The PDK used here is IHP SG13G2 with a modified .lib file: the timing, capacitance and power values were changed, while the .lef, .gds and wire RC files are unchanged. All results below are for the modified .lib, and differ from what the original PDK gives.

## src/rtl/ame_sobel_grad_if.sv

```systemverilog
// Line-stream / result bundle for the AME Sobel gradient engine.
// master drives lines in, slave is the gradient engine.
interface ame_sobel_grad_if #(
  parameter int BLK_SIZE       = 4,
  parameter int PIX_BITS       = 8,
  parameter int COMP_DATA_BITS = 10
);
  logic                                       comp_init_i;
  logic                                       line_valid_i;
  logic [1:0]                                 mode_i;
  logic [(BLK_SIZE+2)*PIX_BITS-1:0]           line_data_i;
  logic                                       comp_done_o;
  logic [BLK_SIZE*BLK_SIZE*COMP_DATA_BITS-1:0] comp_data_o;

  modport master (
    output comp_init_i,
    output line_valid_i,
    output mode_i,
    output line_data_i,
    input  comp_done_o,
    input  comp_data_o
  );

  modport slave (
    input  comp_init_i,
    input  line_valid_i,
    input  mode_i,
    input  line_data_i,
    output comp_done_o,
    output comp_data_o
  );
endinterface

```

## src/rtl/ame_sobel_grad.sv

```systemverilog
// AME Sobel gradient engine: 3-line window over N+2 lines -> NxN |grad|.
// AME_SOBEL_MAG_EN: modes 2/3 give |G0|+|G1|, else they alias mode 0.
module ame_sobel_grad #(
  parameter int BLK_SIZE       = 4,
  parameter int PIX_BITS       = 8,
  parameter int COMP_DATA_BITS = 10
) (
  input  logic            clk_i,
  input  logic            rst_i,
  ame_sobel_grad_if.slave bus
);
  localparam int N  = BLK_SIZE;
  localparam int L  = N + 2;
  localparam int C  = COMP_DATA_BITS;
  localparam int CW = $clog2(L);
  localparam int GW = PIX_BITS + 3;
  localparam int SW = ((GW > C) ? GW : C) + 1;

  localparam logic [SW-1:0] SAT  = {{(SW-C){1'b0}}, {C{1'b1}}};
  localparam logic [CW-1:0] LAST = CW'(N + 1);

  typedef enum logic [1:0] {
    IDLE,
    FILL,
    CALC
  } state_e;

  typedef logic [L-1:0][PIX_BITS-1:0] line_t;
  typedef logic [N-1:0][C-1:0]        row_t;

  state_e          state_q, state_d;
  logic [CW-1:0]   cnt_q, cnt_d;
  logic [1:0]      mode_q, mode_d;
  line_t           a_q, b_q, c;
  logic            done_q, done_d;
  row_t [N-1:0]    data_q;
  row_t            row_val;
  logic            acc, init;
  logic            wr_en, shift;

  logic [N-1:0][GW-1:0] g0, g1;
  logic [N-1:0][SW-1:0] m0, m1, sel;

  assign acc  = bus.line_valid_i;
  assign init = acc & bus.comp_init_i;
  assign c    = bus.line_data_i;

  function automatic logic [GW-1:0] tap(
    input logic [PIX_BITS-1:0] x,
    input logic [PIX_BITS-1:0] y,
    input logic [PIX_BITS-1:0] z
  );
    return {3'b000, x} + {2'b00, y, 1'b0} + {3'b000, z};
  endfunction

  function automatic logic [SW-1:0] mag(input logic [GW-1:0] g);
    logic [GW-1:0] a;
    a = g[GW-1] ? (~g + 1'b1) : g;
    return {{(SW-GW){1'b0}}, a};
  endfunction

  always_ff @(posedge clk_i or posedge rst_i) begin
    if (rst_i) begin
      state_q <= IDLE;
      cnt_q   <= '0;
      mode_q  <= '0;
    end else begin
      state_q <= state_d;
      cnt_q   <= cnt_d;
      mode_q  <= mode_d;
    end
  end

  // A restart wins over whatever the current block is doing.
  always_comb begin
    state_d = state_q;
    cnt_d   = cnt_q;
    mode_d  = mode_q;
    if (init) begin
      state_d = FILL;
      cnt_d   = CW'(1);
      mode_d  = bus.mode_i;
    end else if (acc) begin
      unique case (state_q)
        FILL: begin
          state_d = CALC;
          cnt_d   = CW'(2);
        end
        CALC: begin
          if (cnt_q == LAST) begin
            state_d = IDLE;
            cnt_d   = '0;
          end else begin
            cnt_d = cnt_q + 1'b1;
          end
        end
        default: ;
      endcase
    end
  end

  always_comb begin
    wr_en  = acc & ~bus.comp_init_i & (state_q == CALC);
    shift  = init | (acc & (state_q != IDLE));
    done_d = wr_en & (cnt_q == LAST);
  end

  always_comb begin
    g0      = '0;
    g1      = '0;
    m0      = '0;
    m1      = '0;
    sel     = '0;
    row_val = '0;
    for (int j = 0; j < N; j++) begin
      g0[j] = tap(c[j], c[j+1], c[j+2])
            - tap(a_q[j], a_q[j+1], a_q[j+2]);
      g1[j] = tap(a_q[j+2], b_q[j+2], c[j+2])
            - tap(a_q[j], b_q[j], c[j]);
      m0[j] = mag(g0[j]);
      m1[j] = mag(g1[j]);
`ifdef AME_SOBEL_MAG_EN
      unique case (1'b1)
        (mode_q == 2'd1): sel[j] = m1[j];
        mode_q[1]:        sel[j] = m0[j] + m1[j];
        default:          sel[j] = m0[j];
      endcase
`else
      unique case (1'b1)
        (mode_q == 2'd1): sel[j] = m1[j];
        default:          sel[j] = m0[j];
      endcase
`endif
      row_val[j] = (sel[j] > SAT) ? SAT[C-1:0]
                                  : sel[j][C-1:0];
    end
  end

  always_ff @(posedge clk_i or posedge rst_i) begin
    if (rst_i) begin
      a_q    <= '0;
      b_q    <= '0;
      done_q <= 1'b0;
      data_q <= '0;
    end else begin
      done_q <= done_d;
      if (shift) begin
        a_q <= b_q;
        b_q <= c;
      end
      for (int r = 0; r < N; r++) begin
        if (wr_en && (cnt_q == CW'(r + 2)))
          data_q[r] <= row_val;
      end
    end
  end

  assign bus.comp_done_o = done_q;
  assign bus.comp_data_o = data_q;

endmodule

```

## src/flat_wrapper.sv

```systemverilog
// flat-port wrapper written by rule: the top's interface ports become plain ports
module ame_sobel_grad_flat 
#(
  parameter int BLK_SIZE       = 4,
  parameter int PIX_BITS       = 8,
  parameter int COMP_DATA_BITS = 10
)
  (clk_i, rst_i, bus_comp_init_i, bus_line_valid_i, bus_mode_i, bus_line_data_i, bus_comp_done_o, bus_comp_data_o);
  ame_sobel_grad_if #(.BLK_SIZE(BLK_SIZE), .PIX_BITS(PIX_BITS), .COMP_DATA_BITS(COMP_DATA_BITS)) bus_i ();
  input  logic clk_i;
  input  logic rst_i;
  input wire logic [$bits(bus_i.comp_init_i)-1:0] bus_comp_init_i;
  input wire logic [$bits(bus_i.line_valid_i)-1:0] bus_line_valid_i;
  input wire logic [$bits(bus_i.mode_i)-1:0] bus_mode_i;
  input wire logic [$bits(bus_i.line_data_i)-1:0] bus_line_data_i;
  output wire logic [$bits(bus_i.comp_done_o)-1:0] bus_comp_done_o;
  output wire logic [$bits(bus_i.comp_data_o)-1:0] bus_comp_data_o;
  assign bus_i.comp_init_i = bus_comp_init_i;
  assign bus_i.line_valid_i = bus_line_valid_i;
  assign bus_i.mode_i = bus_mode_i;
  assign bus_i.line_data_i = bus_line_data_i;
  assign bus_comp_done_o = bus_i.comp_done_o;
  assign bus_comp_data_o = bus_i.comp_data_o;
  ame_sobel_grad #(.BLK_SIZE(BLK_SIZE), .PIX_BITS(PIX_BITS), .COMP_DATA_BITS(COMP_DATA_BITS)) u_core (.clk_i(clk_i), .rst_i(rst_i), .bus(bus_i));
endmodule
```

## config.mk

```make
export PLATFORM = ihp-sg13g2
export DESIGN_NAME = ame_sobel_grad_flat
export DESIGN_NICKNAME = d
export VERILOG_FILES = /design/src/rtl/ame_sobel_grad_if.sv /design/src/rtl/ame_sobel_grad.sv /design/src/flat_wrapper.sv
export SDC_FILE = /design/constraint.sdc
export NUM_CORES = 1
export LEC_CHECK = 0
export BUFFER_PORTS_ARGS = -buffer_cell sg13g2_buf_4
export CORE_AREA = 20 20 459 462
export DETAILED_ROUTE_END_ITERATION = 8
export DIE_AREA = 0 0 479 482
export LIB_FILES = /design/modified/sg13g2_stdcell_typ_1p20V_25C.lib
export PLACE_DENSITY = 0.52
export SETUP_SLACK_MARGIN = 0.2
export SYNTH_ARGS = -nofsm -noshare
export SYNTH_HDL_FRONTEND = slang
export SYNTH_SLANG_ARGS = --single-unit
```

## constraint.sdc

```tcl
create_clock -name clk_i -period 4.6 [get_ports clk_i]
set_input_delay 0.92 -clock clk_i [delete_from_list [all_inputs] [get_ports clk_i]]
set_output_delay 0.92 -clock clk_i [all_outputs]
set_load 0.02 [all_outputs]
```

## ihp-sg13g2_excerpts/config.mk

```make
# From ihp-sg13g2/config.mk (excerpt)
# A value set with ?= is a default, which the design's own settings replace.
export DONT_USE_CELLS += \
sg13g2_lgcp_1 \
sg13g2_sighold \
sg13g2_slgcp_1 \
sg13g2_dfrbp_2
export IO_PLACER_V ?= Metal2
export IO_PLACER_H ?= Metal3
export MIN_ROUTING_LAYER    ?= Metal2
export MAX_ROUTING_LAYER    ?= Metal5
```

## ihp-sg13g2_excerpts/tech.lef

```lef
# From ihp-sg13g2/lef/sg13g2_tech.lef (excerpt)
LAYER Metal1
  TYPE ROUTING ;
  DIRECTION HORIZONTAL ;
  PITCH 0.42 ;
  WIDTH 0.16 ;
END Metal1
LAYER Metal2
  TYPE ROUTING ;
  DIRECTION VERTICAL ;
  PITCH 0.48 ;
  WIDTH 0.20 ;
END Metal2
LAYER Metal3
  TYPE ROUTING ;
  DIRECTION HORIZONTAL ;
  PITCH 0.42 ;
  WIDTH 0.20 ;
END Metal3
LAYER Metal4
  TYPE ROUTING ;
  DIRECTION VERTICAL ;
  PITCH 0.48 ;
  WIDTH 0.20 ;
END Metal4
LAYER Metal5
  TYPE ROUTING ;
  DIRECTION HORIZONTAL ;
  PITCH 0.42 ;
  WIDTH 0.20 ;
END Metal5
# From ihp-sg13g2/lef/sg13g2_stdcell.lef (excerpt)
SITE CoreSite
  CLASS CORE ;
  SIZE 0.48 BY 3.78 ;
END CoreSite
```

## ihp-sg13g2_excerpts/setRC.tcl

```tcl
# From ihp-sg13g2/setRC.tcl (excerpt)
# Resistance in kohm and capacitance in pF, per um of wire. Final timing uses extracted values instead.
set_layer_rc -layer Metal2 -resistance 2.53519E-03 -capacitance 1.69121E-04
set_layer_rc -layer Metal3 -resistance 1.54329E-03 -capacitance 1.82832E-04
set_layer_rc -layer Metal4 -resistance 6.31424E-04 -capacitance 1.66454E-04
set_layer_rc -layer Metal5 -resistance 6.84051E-04 -capacitance 8.57431E-05
set_wire_rc -signal -resistance 2.07259E-03 -capacitance 1.73072E-04
set_wire_rc -clock -resistance 2.48603E-03 -capacitance 1.44812E-04
```

## ihp-sg13g2_excerpts/modified/cells.lib

```liberty
/* modified .lib (not the original values) */
/* Excerpt of the modified library that the flow read. Cells: for some kinds of gate, the type with
   the most total area after synthesis of run 1. Some cells of the worst setup path after layout of
   run 1 are included. Some of that path's arcs have their delay table, with only the index points
   near the path's slews and loads. Of an arc's conditions, only those that set its delay on the
   path are kept. The other tables are samples, cut to their first index points. Other cells,
   attributes and tables are omitted. */
/* /design/modified/sg13g2_stdcell_typ_1p20V_25C.lib (modified) */
library (sg13g2_stdcell_typ_1p20V_25C) {
  delay_model : table_lookup;
  capacitive_load_unit (1,pf);
  leakage_power_unit : "1pW";
  time_unit : "1ns";
  voltage_unit : "1V";
  input_threshold_pct_fall : 50;
  input_threshold_pct_rise : 50;
  nom_voltage : 1.2;
  output_threshold_pct_fall : 50;
  output_threshold_pct_rise : 50;
  slew_lower_threshold_pct_fall : 20;
  slew_lower_threshold_pct_rise : 20;
  slew_upper_threshold_pct_fall : 80;
  slew_upper_threshold_pct_rise : 80;
  power_lut_template (POWER_7x7ds1) {
    variable_1 : input_transition_time;
    variable_2 : total_output_net_capacitance;
  }
  lu_table_template (TIMING_DELAY_7x7ds1) {
    variable_1 : input_net_transition;
    variable_2 : total_output_net_capacitance;
  }
  power_lut_template (passive_POWER_7x1ds1) {
    variable_1 : input_transition_time;
  }
  cell (sg13g2_a21oi_1) {
    area : 9.072;
    cell_leakage_power : 154.544;
    pin (Y) {
      direction : "output";
      function : "!((A1*A2)+B1)";
    }
    pin (A1) {
      direction : "input";
      capacitance : 0.00201933;
      rise_capacitance : 0.00200057;
      fall_capacitance : 0.00203809;
    }
    pin (A2) {
      direction : "input";
      capacitance : 0.00204316;
      rise_capacitance : 0.0020742;
      fall_capacitance : 0.00201212;
    }
    pin (B1) {
      direction : "input";
      capacitance : 0.00192845;
      rise_capacitance : 0.0019757;
      fall_capacitance : 0.00188122;
    }
  }
  cell (sg13g2_a221oi_1) {
    area : 14.5152;
    pin (Y) {
      direction : "output";
      function : "!((A1*A2)+(B1*B2)+C1)";
      timing () {
        related_pin : "A2";
        timing_sense : negative_unate;
        timing_type : combinational;
        when : "(A1 * B1 * !B2 * !C1)";
        cell_rise (TIMING_DELAY_7x7ds1) {
          index_1 ("0.0186, 0.0966, 0.174");
          index_2 ("0.001, 0.0234, 0.039");
          values ( \
            "0.154207, 0.413763, 0.592162", \
            "0.193554, 0.454744, 0.633412", \
            "0.220285, 0.485189, 0.664141" \
          );
        }
      }
    }
    pin (A1) {
      direction : "input";
      capacitance : 0.00198759;
      rise_capacitance : 0.00197064;
      fall_capacitance : 0.00200454;
    }
    pin (A2) {
      direction : "input";
      capacitance : 0.00201165;
      rise_capacitance : 0.00204401;
      fall_capacitance : 0.00197931;
    }
    pin (B1) {
      direction : "input";
      capacitance : 0.00195944;
      rise_capacitance : 0.00195386;
      fall_capacitance : 0.00196501;
    }
    pin (B2) {
      direction : "input";
      capacitance : 0.0020238;
      rise_capacitance : 0.00206712;
      fall_capacitance : 0.00198048;
    }
    pin (C1) {
      direction : "input";
      capacitance : 0.00191345;
      rise_capacitance : 0.00196536;
      fall_capacitance : 0.00186155;
    }
  }
  cell (sg13g2_and2_1) {
    area : 9.072;
    cell_leakage_power : 286.229;
    pin (X) {
      direction : "output";
      function : "(A*B)";
      timing () {
        related_pin : "A";
        timing_sense : positive_unate;
        timing_type : combinational;
        cell_rise (TIMING_DELAY_7x7ds1) {
          index_1 ("0.0186, 0.0966");
          index_2 ("0.001, 0.0234");
          values ( \
            "0.0729272, 0.14859", \
            "0.108336, 0.18507" \
          );
        }
      }
    }
    pin (A) {
      direction : "input";
      capacitance : 0.00259341;
      rise_capacitance : 0.00259526;
      fall_capacitance : 0.00259155;
    }
    pin (B) {
      direction : "input";
      capacitance : 0.00258684;
      rise_capacitance : 0.00264129;
      fall_capacitance : 0.00253239;
    }
  }
  cell (sg13g2_buf_1) {
    area : 7.2576;
    cell_leakage_power : 175.404;
    pin (X) {
      direction : "output";
      function : "A";
    }
    pin (A) {
      direction : "input";
      capacitance : 0.00187861;
      rise_capacitance : 0.00190297;
      fall_capacitance : 0.00185426;
    }
  }
  cell (sg13g2_buf_2) {
    area : 9.072;
    pin (X) {
      direction : "output";
      function : "A";
      timing () {
        related_pin : "A";
        timing_sense : positive_unate;
        timing_type : combinational;
        cell_fall (TIMING_DELAY_7x7ds1) {
          index_1 ("0.0186, 0.0966");
          index_2 ("0.001, 0.0468");
          values ( \
            "0.0811934, 0.163015", \
            "0.129447, 0.212998" \
          );
        }
      }
    }
    pin (A) {
      direction : "input";
      capacitance : 0.00217399;
      rise_capacitance : 0.00221029;
      fall_capacitance : 0.00213768;
    }
  }
  cell (sg13g2_dfrbpq_1) {
    area : 48.9888;
    cell_leakage_power : 699.407;
    pin (Q) {
      direction : "output";
      function : "IQ";
      timing () {
        related_pin : "CLK";
        timing_sense : non_unate;
        timing_type : rising_edge;
        cell_rise (TIMING_DELAY_7x7ds1) {
          index_1 ("0.0186, 0.0966");
          index_2 ("0.001, 0.0234");
          values ( \
            "0.154749, 0.21934", \
            "0.191944, 0.257105" \
          );
        }
      }
    }
    pin (CLK) {
      direction : "input";
      capacitance : 0.00216035;
      rise_capacitance : 0.00231609;
      fall_capacitance : 0.00197865;
      internal_power () {
        rise_power (passive_POWER_7x1ds1) {
          index_1 ("0.0186, 0.0966, 0.174");
          values ( \
            "0.0113782, 0.0109803, 0.0110075" \
          );
        }
      }
    }
    pin (D) {
      direction : "input";
      capacitance : 0.0011073;
      rise_capacitance : 0.00109943;
      fall_capacitance : 0.00111518;
    }
    pin (RESET_B) {
      direction : "input";
      capacitance : 0.00396759;
      rise_capacitance : 0.00397534;
      fall_capacitance : 0.00396114;
    }
    ff (IQ,IQN) {
      clear : "RESET_B'";
      clocked_on : "CLK";
      next_state : "D";
    }
  }
  cell (sg13g2_inv_1) {
    area : 5.4432;
    cell_leakage_power : 120.966;
    pin (Y) {
      direction : "output";
      function : "!(A)";
      timing () {
        related_pin : "A";
        timing_sense : negative_unate;
        timing_type : combinational;
        cell_rise (TIMING_DELAY_7x7ds1) {
          index_1 ("0.0186, 0.0966, 0.174");
          index_2 ("0.001, 0.0234, 0.039");
          values ( \
            "0.0220042, 0.0908397, 0.137107", \
            "0.0426217, 0.136296, 0.184406", \
            "0.0529215, 0.172302, 0.226024" \
          );
        }
      }
    }
    pin (A) {
      direction : "input";
      capacitance : 0.00255203;
      rise_capacitance : 0.00259809;
      fall_capacitance : 0.00250598;
    }
  }
  cell (sg13g2_mux2_1) {
    area : 18.144;
    cell_leakage_power : 509.922;
    pin (X) {
      direction : "output";
      function : "(!S*A0)+(S*A1)";
      timing () {
        related_pin : "A1";
        timing_sense : positive_unate;
        timing_type : combinational;
        cell_fall (TIMING_DELAY_7x7ds1) {
          index_1 ("0.0186, 0.0966");
          index_2 ("0.001, 0.0234");
          values ( \
            "0.0834144, 0.14772", \
            "0.110661, 0.175816" \
          );
        }
      }
    }
    pin (A0) {
      direction : "input";
      capacitance : 0.00244688;
      rise_capacitance : 0.00248425;
      fall_capacitance : 0.00240951;
    }
    pin (A1) {
      direction : "input";
      capacitance : 0.00253846;
      rise_capacitance : 0.00257567;
      fall_capacitance : 0.00250124;
    }
    pin (S) {
      direction : "input";
      capacitance : 0.00444427;
      rise_capacitance : 0.004485;
      fall_capacitance : 0.00440355;
    }
  }
  cell (sg13g2_nand2_1) {
    area : 7.2576;
    cell_leakage_power : 148.679;
    pin (Y) {
      direction : "output";
      function : "!(A*B)";
    }
    pin (A) {
      direction : "input";
      capacitance : 0.00190471;
      rise_capacitance : 0.00193224;
      fall_capacitance : 0.00187719;
    }
    pin (B) {
      direction : "input";
      capacitance : 0.00196556;
      rise_capacitance : 0.00204338;
      fall_capacitance : 0.00188773;
    }
  }
  cell (sg13g2_nand2_2) {
    area : 10.8864;
    pin (Y) {
      direction : "output";
      function : "!(A*B)";
      timing () {
        related_pin : "A";
        timing_sense : negative_unate;
        timing_type : combinational;
        cell_rise (TIMING_DELAY_7x7ds1) {
          index_1 ("0.0186, 0.0966, 0.174");
          index_2 ("0.001, 0.0468, 0.078");
          values ( \
            "0.0208537, 0.088427, 0.132667", \
            "0.0397513, 0.131939, 0.177715", \
            "0.0488823, 0.166222, 0.217416" \
          );
        }
      }
    }
    pin (A) {
      direction : "input";
      capacitance : 0.00369047;
      rise_capacitance : 0.00375159;
      fall_capacitance : 0.00362936;
    }
    pin (B) {
      direction : "input";
      capacitance : 0.00377067;
      rise_capacitance : 0.00392852;
      fall_capacitance : 0.00361281;
    }
  }
  cell (sg13g2_nor2_1) {
    area : 7.2576;
    cell_leakage_power : 193.212;
    pin (Y) {
      direction : "output";
      function : "!(A+B)";
      timing () {
        related_pin : "A";
        timing_sense : negative_unate;
        timing_type : combinational;
        cell_rise (TIMING_DELAY_7x7ds1) {
          index_1 ("0.0186, 0.0966, 0.174");
          index_2 ("0.001, 0.0234, 0.039");
          values ( \
            "0.0423674, 0.174646, 0.265323", \
            "0.0662667, 0.20608, 0.297062", \
            "0.0792527, 0.233508, 0.32565" \
          );
        }
      }
    }
    pin (A) {
      direction : "input";
      capacitance : 0.00255417;
      rise_capacitance : 0.00253023;
      fall_capacitance : 0.00257811;
    }
    pin (B) {
      direction : "input";
      capacitance : 0.00245201;
      rise_capacitance : 0.00251393;
      fall_capacitance : 0.00239009;
    }
  }
  cell (sg13g2_o21ai_1) {
    area : 9.072;
    cell_leakage_power : 145.636;
    pin (Y) {
      direction : "output";
      function : "!((A1+A2)*B1)";
      timing () {
        related_pin : "A1";
        timing_sense : negative_unate;
        timing_type : combinational;
        cell_rise (TIMING_DELAY_7x7ds1) {
          index_1 ("0.0186, 0.0966, 0.174");
          index_2 ("0.001, 0.0234");
          values ( \
            "0.0815466, 0.272825", \
            "0.116325, 0.312359", \
            "0.138938, 0.346193" \
          );
        }
      }
      internal_power () {
        related_pin : "B1";
        rise_power (POWER_7x7ds1) {
          index_1 ("0.0186, 0.0966");
          index_2 ("0.001, 0.0234, 0.039");
          values ( \
            "0.00155353, 0.00202463, 0.00201764", \
            "0.00141284, 0.00180812, 0.00184387" \
          );
        }
      }
    }
    pin (A1) {
      direction : "input";
      capacitance : 0.00300068;
      rise_capacitance : 0.00308312;
      fall_capacitance : 0.00291824;
    }
    pin (A2) {
      direction : "input";
      capacitance : 0.00297313;
      rise_capacitance : 0.00313951;
      fall_capacitance : 0.00280676;
    }
    pin (B1) {
      direction : "input";
      capacitance : 0.00285657;
      rise_capacitance : 0.00293666;
      fall_capacitance : 0.00277648;
    }
  }
  cell (sg13g2_or2_1) {
    area : 9.072;
    cell_leakage_power : 251.62;
    pin (X) {
      direction : "output";
      function : "(A+B)";
      timing () {
        related_pin : "A";
        timing_sense : positive_unate;
        timing_type : combinational;
        cell_rise (TIMING_DELAY_7x7ds1) {
          index_1 ("0.0186, 0.0966");
          index_2 ("0.001, 0.0234, 0.039");
          values ( \
            "0.060876, 0.132128, 0.179036", \
            "0.101013, 0.17283, 0.219795" \
          );
        }
      }
    }
    pin (A) {
      direction : "input";
      capacitance : 0.00192563;
      rise_capacitance : 0.00191825;
      fall_capacitance : 0.00193299;
    }
    pin (B) {
      direction : "input";
      capacitance : 0.00179175;
      rise_capacitance : 0.00183219;
      fall_capacitance : 0.00175131;
    }
  }
  cell (sg13g2_xnor2_1) {
    area : 14.5152;
    cell_leakage_power : 331.104;
    pin (Y) {
      direction : "output";
      function : "!(A^B)";
      timing () {
        related_pin : "B";
        timing_sense : positive_unate;
        timing_type : combinational;
        when : "A";
        cell_rise (TIMING_DELAY_7x7ds1) {
          index_1 ("0.0966, 0.174");
          index_2 ("0.001, 0.0234, 0.039");
          values ( \
            "0.0902979, 0.151796, 0.190681", \
            "0.109511, 0.171814, 0.210885" \
          );
        }
      }
      internal_power () {
        related_pin : "B";
        rise_power (POWER_7x7ds1) {
          index_1 ("0.0186, 0.0966, 0.174");
          index_2 ("0.001, 0.0234, 0.039");
          values ( \
            "0.0116138, 0.0115655, 0.011302", \
            "0.0111215, 0.0113517, 0.0112957", \
            "0.0111297, 0.011372, 0.0112917" \
          );
        }
      }
    }
    pin (A) {
      direction : "input";
      capacitance : 0.00477852;
      rise_capacitance : 0.00480673;
      fall_capacitance : 0.00475031;
    }
    pin (B) {
      direction : "input";
      capacitance : 0.00432506;
      rise_capacitance : 0.00434317;
      fall_capacitance : 0.00430696;
    }
  }
}
```

# results with the modified .lib
# Word-level counts from Yosys, hierarchy flattened
# Cells that the tools add are included.
[op_classes] n_addsub=45 order_cmp=4 eq_ne=8 n_mux=24 bitwise_logic=15 reduce_logical=9
[ops] operator="$add 11x8->11" count=14
[ops] operator="$add 8x9->10" count=14
[ops] operator="$mux 11" count=12
[ops] operator="$add 11x1->11 const B" count=8
[ops] operator="$not 11->11" count=8
[ops] operator="$sub 11x11->11" count=8
[ops] operator="$gt 11x10->1 const B" count=4
[ops] operator="$mux 10" count=4
[ops] operator="$mux 3" count=3
[ops] operator="$eq 3x2->1 const B" count=2
[ops] operator="$eq 3x3->1 const B" count=2
[ops] operator="$mux 2" count=3
[ops] operator="$pmux 3 s2" count=1
[ops] operator="$and 1x1->1" count=5
[ops] operator="$eq 2x1->1 const B" count=2
[ops] operator="$logic_and 1x1->1" count=4
[ops] operator="$pmux 2 s2" count=1
[ops] operator="$reduce_bool 2->1" count=2
[ops] operator="$add 3x1->3 const B" count=1
[ops] operator="$ne 3x2->1 const B" count=1
[ops] operator="$reduce_and 3->1" count=1
[ops] operator="$reduce_bool 3->1" count=1
[ops] operator="$eq 2x2->1 const B" count=1
[ops] operator="$reduce_and 2->1" count=1
[ops] operator="other kinds (2)" count=2
[word_totals] regBits=264 inputBits=54 output_inout_bits=161 wordCells=137

# Logic depth before layout (Yosys ltp)
# Gate-level depths: netlist of run 1.
[depth] depth_word=9 mapped_depth=32

# Least setup slack after synthesis of run 1
# OpenSTA, ideal clock, no wires.
[synth_path] path_kind="in2reg" startpoint="input bus_line_data_i[24]" endpoint="register u_core.data_q, in the netlist u_core.bus.comp_data_o[151]" arrival_time_ns=4.604 required_ns=4.470 setup_slack_ns=-0.134 path_stages=30 n_path_buf=11 cell_sequence="buf_2 nand2_1 a21o_1 buf_2 a21o_1 a21oi_2 buf_4 and3_1 buf_8 nor3_2 or4_1 a221oi_1 buf_8 a22oi_1 buf_4 nor2_1 buf_4 a221oi_1 o21ai_1 buf_8 nand2_2 buf_8 o21ai_1 a221oi_1 buf_8 o21ai_1 a21oi_2 or4_1 buf_4 a22oi_1"
[synth_between] elab_chain_cells=9 word_cells_on_any_way=14
[synth_lines] item="from (decl)" line_no="flat_wrapper.sv:15" rtl="input wire logic [$bits(bus_i.line_data_i)-1:0] bus_line_data_i;"
[synth_lines] item="$add 8x9->10" line_no="ame_sobel_grad.sv:53" rtl="return {3'b000, x} + {2'b00, y, 1'b0} + {3'b000, z};"
[synth_lines] item="$add 11x8->11" line_no="ame_sobel_grad.sv:53"
[synth_lines] item="$sub 11x11->11" line_no="ame_sobel_grad.sv:117" rtl="- tap(a_q[j], a_q[j+1], a_q[j+2]);"
[synth_lines] item="$not 11->11" line_no="ame_sobel_grad.sv:58" rtl="a = g[GW-1] ? (~g + 1'b1) : g;"
[synth_lines] item="$add 11x1->11" line_no="ame_sobel_grad.sv:58"
[synth_lines] item="$mux 11" line_no="ame_sobel_grad.sv:58"
[synth_lines] item="$mux 11 *" line_no="ame_sobel_grad.sv:129" rtl="unique case (1'b1)"
[synth_lines] item="$gt 11x10->1" line_no="ame_sobel_grad.sv:134" rtl="row_val[j] = (sel[j] > SAT) ? SAT[C-1:0]"
[synth_lines] item="$mux 10 *" line_no="ame_sobel_grad.sv:134"
[synth_lines] item="to (signal, indexed assignment)" line_no="ame_sobel_grad.sv:153" rtl="data_q[r] <= row_val;"
[synth_lines] item="to (decl)" line_no="ame_sobel_grad.sv:36" rtl="row_t [N-1:0] data_q;"
# Mark *: on every way between the ends. The rest lies on a longest branch, timed or not.
# A chain may end at the register's enable or synchronous reset.

# Final worst setup path of run 1
[layout_path] startpoint="input bus_line_data_i[24]" endpoint="register u_core.data_q, in the netlist u_core.bus.comp_data_o[139]"
[layout_between] elab_chain_cells=8 word_cells_on_any_way=13
[layout_lines] item="$add 11x8->11" line_no="ame_sobel_grad.sv:53"
[layout_lines] item="$sub 11x11->11 (on tied branches)" line_no="ame_sobel_grad.sv:117, ame_sobel_grad.sv:119"
[layout_lines] item="$not 11->11" line_no="ame_sobel_grad.sv:58"
[layout_lines] item="$add 11x1->11" line_no="ame_sobel_grad.sv:58"
[layout_lines] item="$mux 11" line_no="ame_sobel_grad.sv:58"
[layout_lines] item="$mux 11 *" line_no="ame_sobel_grad.sv:129"
[layout_lines] item="$gt 11x10->1" line_no="ame_sobel_grad.sv:134"
[layout_lines] item="$mux 10 *" line_no="ame_sobel_grad.sv:134"
# Marks and branches as above.

# Use of the excerpt's cells after synthesis of run 1
[synth_cell_usage] cell="dfrbpq_1" count=264 area_um2=12933.0
[synth_cell_usage] cell="xnor2_1" count=392 area_um2=5690.0
[synth_cell_usage] cell="o21ai_1" count=455 area_um2=4127.8
[synth_cell_usage] cell="nand2_1" count=476 area_um2=3454.6
[synth_cell_usage] cell="buf_1" count=417 area_um2=3026.4
[synth_cell_usage] cell="mux2_1" count=146 area_um2=2649.0
[synth_cell_usage] cell="a21oi_1" count=256 area_um2=2322.4
[synth_cell_usage] cell="nor2_1" count=320 area_um2=2322.4
[synth_cell_usage] cell="buf_2" count=161 area_um2=1460.6
[synth_cell_usage] cell="a221oi_1" count=95 area_um2=1378.9
[synth_cell_usage] cell="and2_1" count=109 area_um2=988.8
[synth_cell_usage] cell="or2_1" count=95 area_um2=861.8
[synth_cell_usage] cell="inv_1" count=139 area_um2=756.6
[synth_cell_usage] cell="nand2_2" count=1 area_um2=10.9
[synth_cell_usage] cell="other types (21)" count=960 area_um2=11532.8
[synth_cell_usage] cell="all cells" count=4286 area_um2=53516.2

# Worst setup path after layout of run 1, arc by arc
# Extracted parasitics: loads include the wires, and delays are computed at the effective capacitance, not at the whole load.
[layout_path_start] path_kind="in2reg" port_arrival_ns=0.9200
[layout_path_arcs] cell="buf_16" pins="A to X" edge_in_out="fall to fall" input_wire_delay_ns=0.0008 input_transition_ns=0.0016 load_pF=0.0177 cell_delay_ns=0.0772 out_arrival_ns=0.9980
[layout_path_arcs] cell="nand2_2" pins="A to Y" edge_in_out="fall to rise" input_wire_delay_ns=0.0004 input_transition_ns=0.0249 load_pF=0.0083 cell_delay_ns=0.0335 out_arrival_ns=1.0318
[layout_path_arcs] cell="buf_1" pins="A to X" edge_in_out="rise to rise" input_wire_delay_ns=0.0000 input_transition_ns=0.0518 load_pF=0.0030 cell_delay_ns=0.0926 out_arrival_ns=1.1245
[layout_path_arcs] cell="a21o_1" pins="B1 to X" edge_in_out="rise to rise" input_wire_delay_ns=0.0000 input_transition_ns=0.0312 load_pF=0.0103 cell_delay_ns=0.1118 out_arrival_ns=1.2363
[layout_path_arcs] cell="a21o_1" pins="A1 to X" edge_in_out="rise to rise" input_wire_delay_ns=0.0001 input_transition_ns=0.0717 load_pF=0.0089 cell_delay_ns=0.1693 out_arrival_ns=1.4057
[layout_path_arcs] cell="a21oi_2" pins="A2 to Y" edge_in_out="rise to fall" input_wire_delay_ns=0.0001 input_transition_ns=0.0651 load_pF=0.0270 cell_delay_ns=0.1502 out_arrival_ns=1.5560
[layout_path_arcs] cell="o21ai_1" pins="A2 to Y" edge_in_out="fall to rise" input_wire_delay_ns=0.0008 input_transition_ns=0.1329 load_pF=0.0132 cell_delay_ns=0.2324 out_arrival_ns=1.7892
[layout_path_arcs] cell="a221oi_1" pins="A2 to Y" edge_in_out="rise to fall" input_wire_delay_ns=0.0002 input_transition_ns=0.2068 load_pF=0.0094 cell_delay_ns=0.2129 out_arrival_ns=2.0023
[layout_path_arcs] cell="buf_1" pins="A to X" edge_in_out="fall to fall" input_wire_delay_ns=0.0001 input_transition_ns=0.1528 load_pF=0.0054 cell_delay_ns=0.1481 out_arrival_ns=2.1505
[layout_path_arcs] cell="buf_2" pins="A to X" edge_in_out="fall to fall" input_wire_delay_ns=0.0001 input_transition_ns=0.0409 load_pF=0.0071 cell_delay_ns=0.1059 out_arrival_ns=2.2564
[layout_path_arcs] cell="o21ai_1" pins="A1 to Y" edge_in_out="fall to rise" input_wire_delay_ns=0.0000 input_transition_ns=0.0328 load_pF=0.0196 cell_delay_ns=0.2472 out_arrival_ns=2.5036
[layout_path_arcs] cell="buf_1" pins="A to X" edge_in_out="rise to rise" input_wire_delay_ns=0.0005 input_transition_ns=0.2705 load_pF=0.0050 cell_delay_ns=0.1784 out_arrival_ns=2.6826
[layout_path_arcs] cell="(+6 left out)"
[layout_path_arcs] cell="a21o_1" pins="A2 to X" edge_in_out="fall to fall" input_wire_delay_ns=0.0001 input_transition_ns=0.0360 load_pF=0.0088 cell_delay_ns=0.1692 out_arrival_ns=3.4591
[layout_path_arcs] cell="a21oi_2" pins="A2 to Y" edge_in_out="fall to rise" input_wire_delay_ns=0.0001 input_transition_ns=0.0577 load_pF=0.0191 cell_delay_ns=0.1547 out_arrival_ns=3.6139
[layout_path_arcs] cell="a22oi_1" pins="B2 to Y" edge_in_out="rise to fall" input_wire_delay_ns=0.0002 input_transition_ns=0.1343 load_pF=0.0041 cell_delay_ns=0.1088 out_arrival_ns=3.7230
[layout_path_arcs] cell="a221oi_1" pins="A2 to Y" edge_in_out="fall to rise" input_wire_delay_ns=0.0000 input_transition_ns=0.1202 load_pF=0.0050 cell_delay_ns=0.2481 out_arrival_ns=3.9711
[layout_path_arcs] cell="buf_2" pins="A to X" edge_in_out="rise to rise" input_wire_delay_ns=0.0000 input_transition_ns=0.1705 load_pF=0.0259 cell_delay_ns=0.2072 out_arrival_ns=4.1784
[layout_path_arcs] cell="nand2_2" pins="B to Y" edge_in_out="rise to fall" input_wire_delay_ns=0.0008 input_transition_ns=0.0878 load_pF=0.0401 cell_delay_ns=0.1519 out_arrival_ns=4.3311
[layout_path_arcs] cell="buf_1" pins="A to X" edge_in_out="fall to fall" input_wire_delay_ns=0.0007 input_transition_ns=0.1457 load_pF=0.0045 cell_delay_ns=0.1425 out_arrival_ns=4.4742
[layout_path_arcs] cell="a21oi_2" pins="B1 to Y" edge_in_out="fall to rise" input_wire_delay_ns=0.0000 input_transition_ns=0.0375 load_pF=0.0120 cell_delay_ns=0.1038 out_arrival_ns=4.5781
[layout_path_arcs] cell="xnor2_1" pins="B to Y" edge_in_out="rise to rise" input_wire_delay_ns=0.0002 input_transition_ns=0.0975 load_pF=0.0064 cell_delay_ns=0.1052 out_arrival_ns=4.6834
[layout_path_arcs] cell="a21oi_2" pins="A2 to Y" edge_in_out="rise to fall" input_wire_delay_ns=0.0001 input_transition_ns=0.0812 load_pF=0.0074 cell_delay_ns=0.1011 out_arrival_ns=4.7847
[layout_path_arcs] cell="buf_8" pins="A to X" edge_in_out="fall to fall" input_wire_delay_ns=0.0000 input_transition_ns=0.0926 load_pF=0.0365 cell_delay_ns=0.1471 out_arrival_ns=4.9318
[layout_path_arcs] cell="mux2_1" pins="A1 to X" edge_in_out="fall to fall" input_wire_delay_ns=0.0019 input_transition_ns=0.0408 load_pF=0.0039 cell_delay_ns=0.0996 out_arrival_ns=5.0334
[layout_path_end] arrival_time_ns=5.0334 required_ns=4.8596 setup_slack_ns=-0.1738

# results with the modified .lib
==> results of run 1 <==
cell families after synthesis:
kind of cell,share of synthesized area (%)
AOI/OAI and AO/OA,19.42
buffers and inverters,12.48
DFF,24.17
xor gates and xnor gates,13.86
muxes,4.950
and+or+nand+nor,25.12
worst paths after layout:
path,startpoint,endpoint,cells after the start
max in group asynchronous,rst_i,u_core.b_q[23]$_DFFE_PP0P_,6
setup reg to reg,u_core.b_q[24]$_DFFE_PP0P_,u_core.bus.comp_data_o[139]$_DFFE_PP0P_,29
min in group asynchronous,rst_i,u_core.bus.comp_data_o[154]$_DFFE_PP0P_,3
hold reg to reg,u_core.bus.comp_data_o[1]$_DFFE_PP0P_,u_core.bus.comp_data_o[1]$_DFFE_PP0P_,2
hold / removal,u_core.bus.comp_data_o[1]$_DFFE_PP0P_,u_core.bus.comp_data_o[1]$_DFFE_PP0P_,2
setup / recovery,bus_line_data_i[24],u_core.bus.comp_data_o[139]$_DFFE_PP0P_,30
flip-flops by register name, summed over array words and instances, names as in the netlist:
register,flops
u_core.a_q,48
u_core.b_q,48
u_core.bus.comp_data_o,160
u_core.bus.comp_done_o,1
u_core.cnt_q,3
u_core.mode_q,2
u_core.state_q,2
worst register-to-register path: cells and delay by family (launching register included):
kind | cells | stage delay (ns)
AND/OR/NAND/NOR | 4 | 0.41
XOR/XNOR | 1 | 0.11
multiplexers | 1 | 0.10
buffers and inverters | 11 | 1.57
flip-flops | 1 | 0.22
AO/OA/AOI/OAI | 12 | 2.09
metal layers:
layer | vias up | share of wire (%) | global-route usage (%) | wire length, um
Metal2 | 14638 | 48 | 18.99 | 73420
Metal5 | - | 0.016 | 0 | 24
Metal1 | 16004 | - | - | -
Metal4 | 4 | 4.0 | 0.2374 | 6055
Metal3 | 766 | 48 | 14.36 | 72740
metrics by stage:
| step | worst slack (ns) | hold slack [ns] |
|---|---|---|
| after floorplan | -0.004559 | 0.2827 |
| after global placement | -0.6120 | 0.2725 |
| after detailed placement | -0.6741 | 0.2780 |
| after CTS | 0.04367 | 0.2870 |
| after global routing | -0.4077 | 0.2948 |
| final | -0.1738 | 0.2834 |
layout make-up:
type	count	area, um^2
multi-input combinational	3229	34380
fill	12989	129200
timing repair buffer	1392	12800
inverter	139	771.1
clock buffer	49	2223
sequential	264	12940
synth_stat cells (109+ instances only):
cell | count | share of area (%)
xnor2_1 | 392 | 11
mux2_1 | 146 | 4.9
buf_1 | 417 | 5.7
a21o_1 | 113 | 2.7
and2_1 | 109 | 1.8
xor2_1 | 119 | 3.2
nand3_1 | 120 | 2.0
o21ai_1 | 455 | 7.7
inv_1 | 139 | 1.4
a21oi_1 | 256 | 4.3
nand2_1 | 476 | 6.5
dfrbpq_1 | 264 | 24
buf_2 | 161 | 2.7
nor2_1 | 320 | 4.3
repair_timing:
action | 4_1_cts | 5_1_grt
gates resized for setup | 102 | 133
hold endpoints to repair | 0 | 0
setup endpoints to repair | 137 | 144
setup buffers | 116 | 85
pin swaps | 111 | 179
==> impl_results.md, run 1 <==
* Max-Cap Viols at 0
* Worst setup EP type: flop
* Die ar. at about 230000 um^2
* Crit path time final at 4.774 ns
* Placed insts at around 4800
* Detailed Place HPWL at 127100 um
* Critical Path RT at 4.86 ns
* Gr ovfl total at 0
* Root Driver: buf_16
* Largest net degree at the start of global routing at 9
* Seq cells post-synth at roughly 260
* Post-route cell area at between 60000 and 70000 um^2
* Height of the die at 482 um
* Layout cell share with drive strength beyond 1 at 11.18%
* Vias in the first global route at about 30000
* Most used cell, CP: buf_1
* Total GRT Usage at just over 8%
* Initial antenna violation count at 2
* Status: finished with violations
* Slew headroom at a little under two thirds
* Synthesized cell area at roughly 54000 um^2
* Setup TNS at -5.763 ns
* Mapped Avg Cell Area at between 10 and 15 um^2
* Final hold vios at 0
* WL final at around 150000 um
* Unique cell type count in the Yosys netlist at 35
* Commonest non-fill, non-tap cell in the layout: buf_1
* DRC violations left at 0
* TritonCTS Sinks at 264
* Max-slew violations at 0
* Cell Area, Placed at between 50000 and 60000 um^2
* Predominant post-synthesis flop cell: dfrbpq_1
* Final Cycle Share at 103.8%
* Fin worst setup slack at -0.1738 ns
* DR WL/cell at ~30 um
* Failing checks: negative setup slack
* Drt first pass iters at 5
* Layout Utilization at around 33%
* Gate Count Post-Synth at between 4000 and 5000
* Nets at ~5100
* FP Rows at between 100 and 150
* PortBufs at 214
* H-Tree Depth at 3
* Crit path DAT at around 5.0 ns
* CP startpoint kind: input port
* Worst-skew pair later-pin latency at around 0.38 ns
* CTS tree: done
* Worst path buffer plus inverter count at 11
* RSZ-0062 raised after global routing: true
* Worst path max stage delay at ~0.25 ns
* Crit Path Category: input port to flop
* Most frequent cells in the layout: 1009 x buf_1, 464 x nand2_1, 455 x o21ai_1, 392 x xnor2_1, 302 x nor2_1
* Vias per std cell at roughly 6.2
* Sequential share of the synthesized area at 24.17%
* Cell family with most CP delay: compound AO/OA/AOI/OAI gates
* Core box area at just under 200000 um^2
* Final setup violation count at 80
* TritonCTS buffer count at 42
* Clk buf depth at 3
* Initial core utilization at between 20 and 30%
* First-pass GRT wire length at between 200000 and 250000 um
* Worst-path clk slew at 0.03 ns
* Syn nets at between 4000 and 5000
* I/O Pins at approximately 220
* Final antenna-violating net count at 0
* Starting DRT DRC Count at approximately 1700
* Die Width at about 480 um
* Via count at roughly 31000
* Worst Tran Pin Value at a little over 0.9 ns
* Area Growth Syn to Fin at 17.94%
* Fmax at 0.2095 GHz
* Clock skew at roughly 0.02 ns
* Yosys warnings at 1
* Finished Layout Cells at about 5100
* CP Max Fanout at 6
* # Taps at 0
* Slowest CP cell: o21ai_1
* Flop2flop setup slack at -0.03 ns
* Max-fanout violation count at 0
* Cts hold-fix bufs at 0
* Worst min path class: flop to flop
* N_diodes at 0
* Routability Congestion at about 0.52
Power of run 1 is not shown: default switching activity piles up to over one toggle a cycle in this logic, so the estimate is an artifact.
==> inputs of run 2 (changes only) <==
--- a/config.mk
+++ b/config.mk
@@ -11,7 +11,7 @@
 export DIE_AREA = 0 0 479 482
 export LIB_FILES = /design/modified/sg13g2_stdcell_typ_1p20V_25C.lib
 export PLACE_DENSITY = 0.52
-export SETUP_SLACK_MARGIN = 0.2
+export RECOVER_POWER = 25
 export SYNTH_ARGS = -nofsm -noshare
 export SYNTH_HDL_FRONTEND = slang
 export SYNTH_SLANG_ARGS = --single-unit
# results with the modified .lib
==> run 2 against run 1 <==
Effect of this change:
- the flow still finishes with violations (negative setup slack)
- sequential cell count unchanged
- die area unchanged
- first-iteration DRC count down 1.7%
- global-route usage down 0.26 points
- core utilization down 0.97 points
- largest cell class unchanged
- highest routed layer unchanged
==> impl_results.md, run 2 (synthesis gave the netlist of run 1 again) <==
* Initial antenna violation count at 1 (-1)
* Final antenna-violating net count at 0 (unchanged)
* FP Rows at 116 (unchanged)
* Gr ovfl total at 0 (unchanged)
* Post-place setup slack at -0.7532 ns (-0.07904 ns)
* H-Tree Depth at 3 (unchanged)
* Worst Tran Pin Value at 0.5943 ns (-0.3160 ns)
* Top Metal Used: Metal5
* Cts hold-fix bufs at 0 (unchanged)
* Failing checks: negative setup slack
* # Taps at 0 (unchanged)
* Max-Cap Viols at 0 (unchanged)
* WL final at 148000 um (-2.8%)
* Metal2 wire length at 71100 um (-3.2%)
* Area Growth Syn to Fin at 14.44%
* Max reg flops at 160 (unchanged)
* TritonCTS Sinks at 264 (unchanged)
* Max-fanout violation count at 0 (unchanged)
* Hold depth at 2 (unchanged)
* Vias in the first global route at 29482 (-2.4%)
* Commonest non-fill, non-tap cell in the layout: buf_1
* Core box area at 192400 um^2 (unchanged)
* Largest net degree at the start of global routing at 9 (unchanged)
* CTS tree: done
* Clk buf depth at 3 (unchanged)
* Starting DRT DRC Count at 1685 (-1.7%)
* Setup TNS at -1.570 ns (+4.192 ns)
* Crit path time final at 4.695 ns (-0.07876 ns)
* Worst-path clk slew at 0.04 ns (about the same)
* PortBufs at 214 (unchanged)
* Fmax at 0.2130 GHz (+1.7%)
* Routability Congestion at 0.5305 (+2.4%)
* I/O Pins at 215 (unchanged)
* Worst setup EP type: flop
* Finished Layout Cells at 4899 (-3.4%)
* Root Driver: buf_16
* Final hold vios at 0 (unchanged)
* RSZ-0062 raised after global routing: true
* Critical Path RT at 4.85 ns (about the same)
* Slew headroom at 76.30% (+13 points)
* CP Max Fanout at 7 (+1)
* DR WL/cell at 30.20 um (+0.64%)
* R2r worst-path depth at 24 (-17%)
* Placed insts at 4773 (-1.0%)
* Layout cell share with drive strength beyond 1 at 9.880% (-1.3 points)
* DR WL Metal3 at 70780 um (-2.7%)
* Die Width at 479 um (unchanged)
* Via count at 30557 (-2.7%)
* WL Metal4 at 5959 um (-1.6%)
* Worst-skew pair later-pin latency at 0.38 ns (about the same)
* Initial core utilization at 27.82% (unchanged)
* Max-slew violations at 0 (unchanged)
* Worst min path class: flop to flop
* Detailed Place HPWL at 125000 um (-1.6%)
* CP startpoint kind: input port
* Vias per std cell at 6.237 (+0.73%)
* Drt first pass iters at 5 (unchanged)
* Height of the die at 482 um (unchanged)
* WHS at 0.2796 ns (-0.003878 ns)
* Fin worst setup slack at -0.09508 ns (+0.07876 ns)
* Die ar. at 230900 um^2 (unchanged)
* Crit Path Category: input port to flop
* DRC violations left at 0 (unchanged)
* N_diodes at 0 (unchanged)
* Most frequent cells in the layout: 872 x buf_1, 471 x nand2_1, 455 x o21ai_1, 392 x xnor2_1, 313 x nor2_1
* Final setup violation count at 28 (-65%)
* TritonCTS buffer count at 43 (+2.4%)
* Nets at 4946 (-3.4%)
* Crit path DAT at 4.95 ns (-0.08 ns)
* Final Cycle Share at 102.1% (-1.7 points)
* Total GRT Usage at 8.023% (-0.26 points)
* First-pass GRT wire length at 214300 um (-3.3%)
* Clock skew at 0.01380 ns (-0.005648 ns)
* Status: finished with violations
[run 2: cell count changes in the layout (fill, tap and decap cells not counted), moves of 4 or more]
cell      change
a21oi_1      +19
a21oi_2      -19
buf_1       -137
buf_4        -17
buf_8        -17
dfrbpq_1      +4
dfrbpq_2      -4
nand2_1       +7
nand2_2       -7
nor2_1       +11
nor2_2       -11
[run 2: what timing repair did]
| action | CTS | global route |
|---|---|---|
| pin swaps | 13 | 161 |
| setup endpoints to repair | 97 | 144 |
| resized for setup | 11 | 137 |
| setup buffers | 14 | 66 |
[run 2: per-stage QoR]
| stage | utilization (%) | cell area, um^2 |
|---|---|---|
| after global placement | 29.95 | 57610 |
| final | 31.84 | 61250 |
| after detailed placement | 29.95 | 57610 |
| after global routing | 31.84 | 61250 |
| after CTS | 31.22 | 60060 |
| after floorplan | - | 53620 |
[run 2: path summary, 6_finish.rpt]
kind                                                        start                                 endpoint  slack (ns)
max                                           bus_line_data_i[24]  u_core.bus.comp_data_o[152]$_DFFE_PP0P_        -0.1
min                        u_core.bus.comp_data_o[44]$_DFFE_PP0P_   u_core.bus.comp_data_o[44]$_DFFE_PP0P_        0.28
max reg2reg                            u_core.a_q[26]$_DFFE_PP0P_   u_core.bus.comp_data_o[71]$_DFFE_PP0P_        0.06
min reg2reg                u_core.bus.comp_data_o[44]$_DFFE_PP0P_   u_core.bus.comp_data_o[44]$_DFFE_PP0P_        0.28
max in group asynchronous                                   rst_i               u_core.b_q[10]$_DFFE_PP0P_        2.06
min in group asynchronous                                   rst_i   u_core.bus.comp_data_o[45]$_DFFE_PP0P_        1.26
[run 2: routing by layer]
layer / up-vias / global-route usage, %
Metal2: 14195 / 18.29
Metal1: 15653 / -
Metal4: 8 / 0.2392
Metal3: 701 / 13.97
Metal5: - / 0
[run 2: worst max-delay path, stage by stage]
cell	delay (ns)
buf_16	0.07
nand2_2	0.05
buf_1	0.10
a21o_1	0.17
a21o_1	0.19
a21oi_2	0.13
buf_1	0.13
and3_2	0.17
nor3_2	0.06
or4_1	0.23
a221oi_1	0.21
buf_2	0.19
buf_8	0.11
o21ai_1	0.10
o21ai_1	0.19
a221oi_1	0.15
o21ai_1	0.25
buf_1	0.18
nand2_2	0.06
o21ai_1	0.14
a221oi_1	0.21
buf_2	0.23
nand2b_1	0.12
xnor2_1	0.09
o21ai_1	0.18
buf_2	0.22
o21ai_1	0.08
[run 2: final cells by class]
class / count / area, um^2
fillers: 13064 / 131100
multi-input cells: 3229 / 34220
flip-flops and latches: 264 / 12930
repair buffers: 1215 / 11040
clock buffers: 52 / 2286
inverters: 139 / 769.3
Power of run 2 is left out for the same reason.
==> inputs of run 3 (changes only) <==
--- a/config.mk
+++ b/config.mk
@@ -9,9 +9,11 @@
 export CORE_AREA = 20 20 459 462
 export DETAILED_ROUTE_END_ITERATION = 8
 export DIE_AREA = 0 0 479 482
+export GPL_TIMING_DRIVEN = 0
 export LIB_FILES = /design/modified/sg13g2_stdcell_typ_1p20V_25C.lib
 export PLACE_DENSITY = 0.52
 export RECOVER_POWER = 25
+export SLEW_MARGIN = 20
 export SYNTH_ARGS = -nofsm -noshare
 export SYNTH_HDL_FRONTEND = slang
 export SYNTH_SLANG_ARGS = --single-unit
# results with the modified .lib
==> run 3 against run 2 <==
Effect of this change:
- the run still ends with negative setup slack unresolved
- clock skew up 0.0082 ns
- sequential share of layout area down 0.86 points
- final cell count up 1.7%
- critical path depth up 3
- critical path type unchanged
- largest cell class unchanged
==> impl_results.md, run 3 (synthesis gave the netlist of run 1 again) <==
* Max-Cap Viols at 0 (unchanged)
* First-pass GRT wire length at 246400 um (+15%)
* Die Width at 479 um (unchanged)
* Worst-skew pair later-pin latency at 0.39 ns (about the same)
* Worst setup EP type: flop
* Clock skew at 0.02201 ns (+0.008210 ns)
* Core box area at 192400 um^2 (unchanged)
* Commonest non-fill, non-tap cell in the layout: buf_1
* Height of the die at 482 um (unchanged)
* Clk buf depth at 3 (unchanged)
* Worst Tran Pin Value at 0.7084 ns (+0.1142 ns)
* Slew headroom at 71.75% (-4.6 points)
* Max reg flops at 160 (unchanged)
* Slowest CP cell: a221oi_1
* Largest net degree at the start of global routing at 9 (unchanged)
* Final setup violation count at 144 (+410%)
* RSZ-0062 raised after global routing: true
* Metal2 wire length at 81400 um (+14%)
* CTS tree: done
* Most frequent cells in the layout: 882 x buf_1, 458 x nand2_1, 455 x o21ai_1, 392 x xnor2_1, 300 x nor2_1
* Total GRT Usage at 9.514% (+1.5 points)
* Status: finished with violations
* Initial antenna violation count at 1 (unchanged)
* Most used cell, CP: buf_2
* Area Growth Syn to Fin at 19.31%
* Final antenna-violating net count at 0 (unchanged)
* Cell Area, Placed at 57600 um^2 (about the same)
* Worst path max stage delay at 0.64 ns (+0.39 ns)
* N_diodes at 0 (unchanged)
* Routability Congestion at 0.5157 (-2.8%)
* FP Rows at 116 (unchanged)
* Post-route cell area at 63860 um^2 (+4.3%)
* WL Metal4 at 9554 um (+60%)
* I/O Pins at 215 (unchanged)
* CP Max Fanout at 8 (+1)
* Root Driver: buf_16
* Crit Path Category: input port to flop
* Final hold vios at 0 (unchanged)
* Vias in the first global route at 31172 (+5.7%)
* Starting DRT DRC Count at 2134 (+27%)
* Failing checks: negative setup slack
* DRC violations left at 0 (unchanged)
* Worst min path class: flop to flop
* Detailed Place HPWL at 141200 um (+13%)
* DR WL/cell at 35.25 um (+17%)
* # Taps at 0 (unchanged)
* Top Metal Used: Metal5
* PortBufs at 169 (-21%)
* Layout Utilization at 33.19% (+1.4 points)
* Layout cell share with drive strength beyond 1 at 12.65% (+2.8 points)
* R2r worst-path depth at 28 (+17%)
* Placed insts at 4666 (-2.2%)
* Drt first pass iters at 5 (unchanged)
* Crit path time final at 5.377 ns (+0.6824 ns)
* Hold depth at 2 (unchanged)
* Gr ovfl total at 0 (unchanged)
* Initial core utilization at 27.82% (unchanged)
* Worst-path clk slew at 0.03 ns (about the same)
* WL final at 175600 um (+19%)
* Via count at 32105 (+5.1%)
* Fmax at 0.1860 GHz (-13%)
* Die ar. at 230900 um^2 (unchanged)
* Crit path DAT at 5.62 ns (+0.67 ns)
* TritonCTS buffer count at 42 (-2.3%)
* TritonCTS Sinks at 264 (unchanged)
* DR WL Metal3 at 83720 um (+18%)
* Max-fanout violation count at 0 (unchanged)
* Critical Path RT at 4.84 ns (about the same)
* Fin worst setup slack at -0.7775 ns (-0.6824 ns)
* H-Tree Depth at 3 (unchanged)
* Vias per std cell at 6.444 (+3.3%)
* Nets at 5031 (+1.7%)
* Finished Layout Cells at 4982 (+1.7%)
* Final Cycle Share at 116.9% (+15 points)
* CP startpoint kind: input port
* Cts hold-fix bufs at 0 (unchanged)
* Max-slew violations at 0 (unchanged)
run 3: timing repair:
action / 4_1_cts / 5_1_grt
setup buffers: 245 / 124
endpoints found under the setup margin: 144 / 144
resized for setup: 319 / 132
pin swaps: 182 / 143
run 3: layout make-up:
type	count	area, um^2
plain buffers	603	6060
multi-input cells	3229	34560
inverters	139	798.3
repair buffers	698	7276
clock buffers	49	2223
flip-flops and latches	264	12940
fillers	13040	128500
run 3: path summary, 6_finish.rpt:
kind,startpoint,end,slack (ns)
worst max-delay path,bus_line_data_i[2],u_core.bus.comp_data_o[9]$_DFFE_PP0P_,-0.78
max in group asynchronous,rst_i,u_core.bus.comp_data_o[153]$_DFFE_PP0P_,1.81
worst min-delay path,u_core.bus.comp_data_o[90]$_DFFE_PP0P_,u_core.bus.comp_data_o[90]$_DFFE_PP0P_,0.28
min in group asynchronous,rst_i,u_core.bus.comp_data_o[11]$_DFFE_PP0P_,1.54
worst max register to register,u_core.a_q[9]$_DFFE_PP0P_,u_core.bus.comp_data_o[9]$_DFFE_PP0P_,-0.65
worst min register to register,u_core.bus.comp_data_o[90]$_DFFE_PP0P_,u_core.bus.comp_data_o[90]$_DFFE_PP0P_,0.28
run 3: worst max-delay path, delay by kind of cell:
family	cells	cell delay [ns]
buf+inv	11	1.81
simple gates	7	0.67
compound gates	11	2.06
xor+xnor	1	0.15
run 3: metrics by stage:
stage	hold WS (ns)	setup slack, ns	TNS, ns
2_1_floorplan	0.2827	-0.003870	-0.01307
3_3_place_gp	0.2730	-1.629	-152.72
3_5_place_dp	0.2771	-2.453	-238.80
4_1_cts	0.2869	-0.6805	-45.97
5_1_grt	0.2882	-1.013	-106.05
6_report	0.2788	-0.7775	-71.49
run 3: routing by layer:
metal,vias up,track usage [%]
Metal4,39,0.8281
Metal5,-,0.1432
Metal1,15829,-
Metal3,1044,16.44
Metal2,15193,21.12
Power of run 3 is left out for the same reason.
